--- config.mk ---
export PLATFORM = ihp-sg13g2
export DESIGN_NAME = adder_serial_fa_flat
export DESIGN_NICKNAME = d
export VERILOG_FILES = /design/src/rtl/adder_serial_fa_if.sv /design/src/rtl/adder_serial_fa.sv /design/src/flat_wrapper.sv
export SDC_FILE = /design/constraint.sdc
export NUM_CORES = 1
export LEC_CHECK = 0
export BUFFER_PORTS_ARGS = -buffer_cell sg13g2_buf_4
export CORE_AREA = 18 18 98 101
export CTS_CLUSTER_SIZE = 6
export DETAILED_ROUTE_END_ITERATION = 6
export DIE_AREA = 0 0 116 119
export PLACE_DENSITY_LB_ADDON = 0.25
export SYNTH_ARGS = -nofsm -noshare
export SYNTH_HDL_FRONTEND = slang
export SYNTH_SLANG_ARGS = --single-unit
--- constraint.sdc ---
create_clock -name clk -period 2.28 [get_ports clk]
set_clock_uncertainty 0.2 [all_clocks]
set_input_delay 0.114 -clock clk [delete_from_list [all_inputs] [get_ports clk]]
set_output_delay 0.114 -clock clk [all_outputs]
set_load 0.05 [all_outputs]
--- src/rtl/adder_serial_fa_if.sv ---
// Start/busy/done handshake and operand/result bundle for the digit-serial adder.
// The master drives the request side; the slave (the adder) returns status and results.
interface adder_serial_fa_if #(
    parameter int WIDTH = 8
);
    logic             start;
    logic             sub;
    logic [WIDTH-1:0] A;
    logic [WIDTH-1:0] B;
    logic             cin;
    logic             busy;
    logic             done;
    logic [WIDTH-1:0] Sum;
    logic             cout;
    logic             ovf;

    modport master (
        output start, sub, A, B, cin,
        input  busy, done, Sum, cout, ovf
    );

    modport slave (
        input  start, sub, A, B, cin,
        output busy, done, Sum, cout, ovf
    );
endinterface

--- src/rtl/adder_serial_fa.sv ---
// Digit-serial add/subtract: DIGIT bits per clock through a small full-adder chain,
// LSB digit first, with the carry held in a flop between digits.
module adder_serial_fa #(
    parameter int WIDTH = 8,
    parameter int DIGIT = 2
) (
    input  logic              clk,
    input  logic              rst,
    adder_serial_fa_if.slave  bus
);
    localparam int N  = WIDTH / DIGIT;
    localparam int CW = (N > 1) ? $clog2(N) : 1;

    generate
        if (WIDTH % DIGIT != 0) begin : g_bad_digit
            $error("adder_serial_fa: WIDTH must be a multiple of DIGIT");
        end
    endgenerate

    typedef enum logic {IDLE, RUN} state_t;

    state_t           state;
    logic [CW-1:0]    count;
    logic [WIDTH-1:0] a_sh;
    logic [WIDTH-1:0] b_sh;
    logic [WIDTH-1:0] res;
    logic             carry;
    logic             busy_r;
    logic             done_r;
    logic [WIDTH-1:0] sum_r;
    logic             cout_r;
    logic             ovf_r;

    logic [DIGIT-1:0] dsum;
    logic [DIGIT:0]   c;
    logic [WIDTH-1:0] res_next;
    logic             last;

    assign last = (count == CW'(N - 1));

    // One digit of ripple addition; result digits enter at the top and shift down,
    // so after N digits the LSB digit has reached bit 0.
    always_comb begin
        c        = '0;
        dsum     = '0;
        c[0]     = carry;
        for (int i = 0; i < DIGIT; i++) begin
            dsum[i]  = a_sh[i] ^ b_sh[i] ^ c[i];
            c[i+1]   = (a_sh[i] & b_sh[i]) | (c[i] & (a_sh[i] ^ b_sh[i]));
        end
        res_next = res >> DIGIT;
        res_next[WIDTH-1 -: DIGIT] = dsum;
    end

    always_ff @(posedge clk) begin
        if (rst) begin
            state  <= IDLE;
            count  <= '0;
            a_sh   <= '0;
            b_sh   <= '0;
            res    <= '0;
            carry  <= 1'b0;
            busy_r <= 1'b0;
            done_r <= 1'b0;
            sum_r  <= '0;
            cout_r <= 1'b0;
            ovf_r  <= 1'b0;
        end else begin
            done_r <= 1'b0;
            case (state)
                IDLE: begin
                    if (bus.start) begin
                        a_sh   <= bus.A;
                        b_sh   <= bus.sub ? ~bus.B : bus.B;
                        carry  <= bus.sub ? ~bus.cin : bus.cin;
                        count  <= '0;
                        busy_r <= 1'b1;
                        state  <= RUN;
                    end
                end
                RUN: begin
                    a_sh  <= a_sh >> DIGIT;
                    b_sh  <= b_sh >> DIGIT;
                    res   <= res_next;
                    carry <= c[DIGIT];
                    count <= count + 1'b1;
                    // Carry into the MSB is the second-to-last carry of the final digit.
                    if (last) begin
                        sum_r  <= res_next;
                        cout_r <= c[DIGIT];
                        ovf_r  <= c[DIGIT] ^ c[DIGIT-1];
                        done_r <= 1'b1;
                        busy_r <= 1'b0;
                        count  <= '0;
                        state  <= IDLE;
                    end
                end
                default: state <= IDLE;
            endcase
        end
    end

    assign bus.busy = busy_r;
    assign bus.done = done_r;
    assign bus.Sum  = sum_r;
    assign bus.cout = cout_r;
    assign bus.ovf  = ovf_r;
endmodule

--- src/flat_wrapper.sv ---
// flat-port wrapper written by rule: the top's interface ports become plain ports
module adder_serial_fa_flat 
#(
    parameter int WIDTH = 8,
    parameter int DIGIT = 2
)
  (clk, rst, bus_start, bus_sub, bus_A, bus_B, bus_cin, bus_busy, bus_done, bus_Sum, bus_cout, bus_ovf);
  adder_serial_fa_if #(.WIDTH(WIDTH)) bus_i ();
  input  logic clk;
  input  logic rst;
  input wire logic [$bits(bus_i.start)-1:0] bus_start;
  input wire logic [$bits(bus_i.sub)-1:0] bus_sub;
  input wire logic [$bits(bus_i.A)-1:0] bus_A;
  input wire logic [$bits(bus_i.B)-1:0] bus_B;
  input wire logic [$bits(bus_i.cin)-1:0] bus_cin;
  output wire logic [$bits(bus_i.busy)-1:0] bus_busy;
  output wire logic [$bits(bus_i.done)-1:0] bus_done;
  output wire logic [$bits(bus_i.Sum)-1:0] bus_Sum;
  output wire logic [$bits(bus_i.cout)-1:0] bus_cout;
  output wire logic [$bits(bus_i.ovf)-1:0] bus_ovf;
  assign bus_i.start = bus_start;
  assign bus_i.sub = bus_sub;
  assign bus_i.A = bus_A;
  assign bus_i.B = bus_B;
  assign bus_i.cin = bus_cin;
  assign bus_busy = bus_i.busy;
  assign bus_done = bus_i.done;
  assign bus_Sum = bus_i.Sum;
  assign bus_cout = bus_i.cout;
  assign bus_ovf = bus_i.ovf;
  adder_serial_fa #(.WIDTH(WIDTH), .DIGIT(DIGIT)) u_core (.clk(clk), .rst(rst), .bus(bus_i));
endmodule
==> impl_metrics.ini <==
[status]
outcome = finished clean

[setup_path]
crit_chain = buf_1, inv_2, buf_1, nand2_1, a21oi_1, dlygate4sd3_1
worstRegToRegCells = 6
crit_required_ps = 2190
critPathMostFrequentCell = buf_1
cp.arrival_ps = 1430
endpoint = u_core.a_sh[1]$_SDFFE_PP0P_
rr_startpoint = u_core.state$_SDFF_PP0_
critPathSlowestCell = dlygate4sd3_1
critPathMaxStageDelay_ps = 370
critical_path.reg2reg.endpoint = u_core.a_sh[1]$_SDFFE_PP0P_
worstPathMaxFanout = 8
path_class = register to register
cp-startpoint = u_core.state$_SDFF_PP0_
cp-end-kind = register
crit_path_start_kind = register
rrSetupSlack_ps = 770

[sta]
fmax_ghz = 0.662
setup_viol = 0
maxSlewHeadroom_pct = 92.0
hold_viol = 0
tns_ps = 0
rsz0062_at_grt = no
period_needed_ps = 1510
holdWs_ps = 3.86
drv_fanout = 0
slew_viol_final = 0
worstMarginPinSlew_ps = 202
final.period_utilization_pct = 66.3

[synth]
synth_area_sq_um = 3410
syn_inst = 199
synth_commonest_cells = 39 x nand2_1, 38 x dfrbpq_1, 30 x a21oi_1
synthDistinctLibCells = 26
postSynthAreaPerCell_sq_um = 17.2
yosys_register_bits = 38
synth-seq-area-share_pct = 54.6
yosys.area.top_type = dfrbpq_1
synth.top_cell.area_share_pct = 54.6
ys.warnings.count = 1
synth_area_leaders = dfrbpq_1 55%, nand2_1 8.3%, a21oi_1 8.0%, xnor2_1 5.1%, mux2_1 4.8%
ys.flop_type = dfrbpq_1
yosys.cell_count.top_type = nand2_1

[place]
dpl.hpwl_um = 4360
place_congestion = 0.501
port_buffers = 32

[cts]
htree_levels = 3
cts_root_buffer = buf_4
max-clock-path-buffers = 2
cts.sink_count = 38
cts_buffers = 9
clk_pin_slew_ps = 40
cts_resized = 0
postCtsSetupBuffers = 0
clock_latency_ps = 230
ctsHoldBuffers = 19
cts_tree = built

[routing]
wl_metal2_um = 3290
wl_um = 5860
final_antenna_net_count = 0
first_pass_iters = 4
initialDrtViolationCount = 46
wl_metal4_um = 69
viasPerCell = 5.05
wl_per_cell_um = 19.6
vias = 1509
drc = 0
dr_wl_metal3_um = 2490

[floorplanning]
core-area_sq_um = 6330
die_area_sq_um = 13800
placementRows = 21
taps = 0
die_w_um = 116
start_util_pct = 54.0
io_pins = 33
die-height_um = 119

[grt]
grt_usage_pct = 6.35
antenna_found_initial = 0
grt_pass1_wl_um = 9630
grt_max_degree = 9
grt_overflow = 0
grt_pass1_vias = 1584

[finish]
regArea_sq_um = 1860
antenna_cells = 0
post-route-util_pct = 71.8
nNetsFinal = 320
area_growth_pct = 33.0
multi_input_area_sq_um = 1320
drive_above_1_share_pct = 15.4
nFillCells = 306

[power]
p_leak_uw = 0.139
power.net_switching_uw = 229
clkPwrFrac_pct = 21.6
p_int_uw = 1150
swShare_pct = 16.6
seqPwrFrac_pct = 68.5
vdd_ir_drop_max_uv = 1880
power_density_nw_per_um2 = 305
combPwrFrac_pct = 9.9

[hold_path]
min_from = bus_B[2]
min_path_type = input port to register

[job]
cap_viol_max_count = 0
[layer usage]
layer   up-vias  global-route usage [%]  part of all wire (%)
Metal5        -                       0                  0.36
Metal4        2                       0                   1.2
Metal3       18                    9.61                    42
Metal2      645                    16.8                    56
Metal1      844                       -                     -
[logic make-up after synthesis]
kind of cell / synth area share [%]
multiplexers: 4.79
other: 0.213
AO/OA/AOI/OAI: 12.0
buffers and inverters: 6.49
flip-flops: 54.6
XOR/XNOR: 5.10
AND/OR/NAND/NOR: 16.9
[power groups by stage]
stage | Clock, uW | Sequential [uW] | Combinational [uW]
after floorplan | 0 | 955 | 82.5
final | 299 | 947 | 137
after detailed placement | 0 | 958 | 113
after global routing | 326 | 949 | 152
after global placement | 0 | 957 | 112
after CTS | 302 | 947 | 136
[registers in the layout, summed over array words and instances (netlist names), 2 cells and up]
register / cells
u_core.count: 2
u_core.bus.Sum: 8
u_core.a_sh: 8
u_core.res: 6
u_core.b_sh: 8
[how the worst min path moves through the flow]
stage                                  end  slack, ps  depth (start not counted)
6_report       u_core.b_sh[2]$_SDFFE_PP0P_          4                          5
5_1_grt        u_core.b_sh[2]$_SDFFE_PP0P_         20                          5
4_1_cts        u_core.b_sh[2]$_SDFFE_PP0P_          3                          5
3_5_place_dp   u_core.a_sh[1]$_SDFFE_PP0P_         60                          2
3_3_place_gp   u_core.a_sh[1]$_SDFFE_PP0P_         60                          2
2_1_floorplan  u_core.a_sh[5]$_SDFFE_PP0P_         70                          2
[final cells by class]
cell class,instances,area share [%]
timing repair buffer,65,19.3
tie,38,6.08
clock inverter,2,0.240
sequential,38,41.0
multi-input combinational,137,29.1
clock buffer,9,2.88
inverter,10,1.36
[through the flow]
stage / area (sq um) / power [uW] / worst slack [ps] / cells
floorplan: 3680 / 1040 / 1330 / 236
global placement: 4090 / 1070 / 955 / 269
CTS: 4540 / 1380 / 773 / 299
detailed placement: 4090 / 1070 / 894 / 269
global route: 4540 / 1430 / 653 / 299
finish: 4540 / 1380 / 769 / 299
[critical path: cells and delay by family (launching register included)]
kind,cells,cell delay [ps]
AOI/OAI and AO/OA,1,90
DFF,1,230
buffers and inverters,4,790
and+or+nand+nor,1,80
[layout by cell type (no fill, tap or decap)]
| master | synthesis | layout |
|---|---|---|
| a21oi_2 | 1 | 1 |
| and2_1 | 5 | 5 |
| a22oi_1 | 8 | 8 |
| dfrbpq_1 | 38 | 38 |
| a21oi_1 | 30 | 30 |
| dlygate4sd3_1 | 0 | 19 |
| nor2b_2 | 1 | 1 |
| nand3_1 | 4 | 4 |
| o21ai_1 | 4 | 4 |
| buf_1 | 5 | 14 |
| or2_1 | 2 | 2 |
| nor2_1 | 16 | 16 |
| nor2b_1 | 2 | 2 |
| nand3b_1 | 1 | 1 |
| buf_4 | 4 | 41 |
| inv_4 | 1 | 1 |
| nand2_1 | 39 | 39 |
| nor2_2 | 1 | 1 |
| tiehi | 1 | 38 |
| mux2_1 | 9 | 9 |
| or3_1 | 1 | 1 |
| nand2b_1 | 1 | 1 |
| inv_1 | 8 | 10 |
| inv_2 | 1 | 1 |
| xnor2_1 | 12 | 12 |
Power figures use the tool's default switching activity.
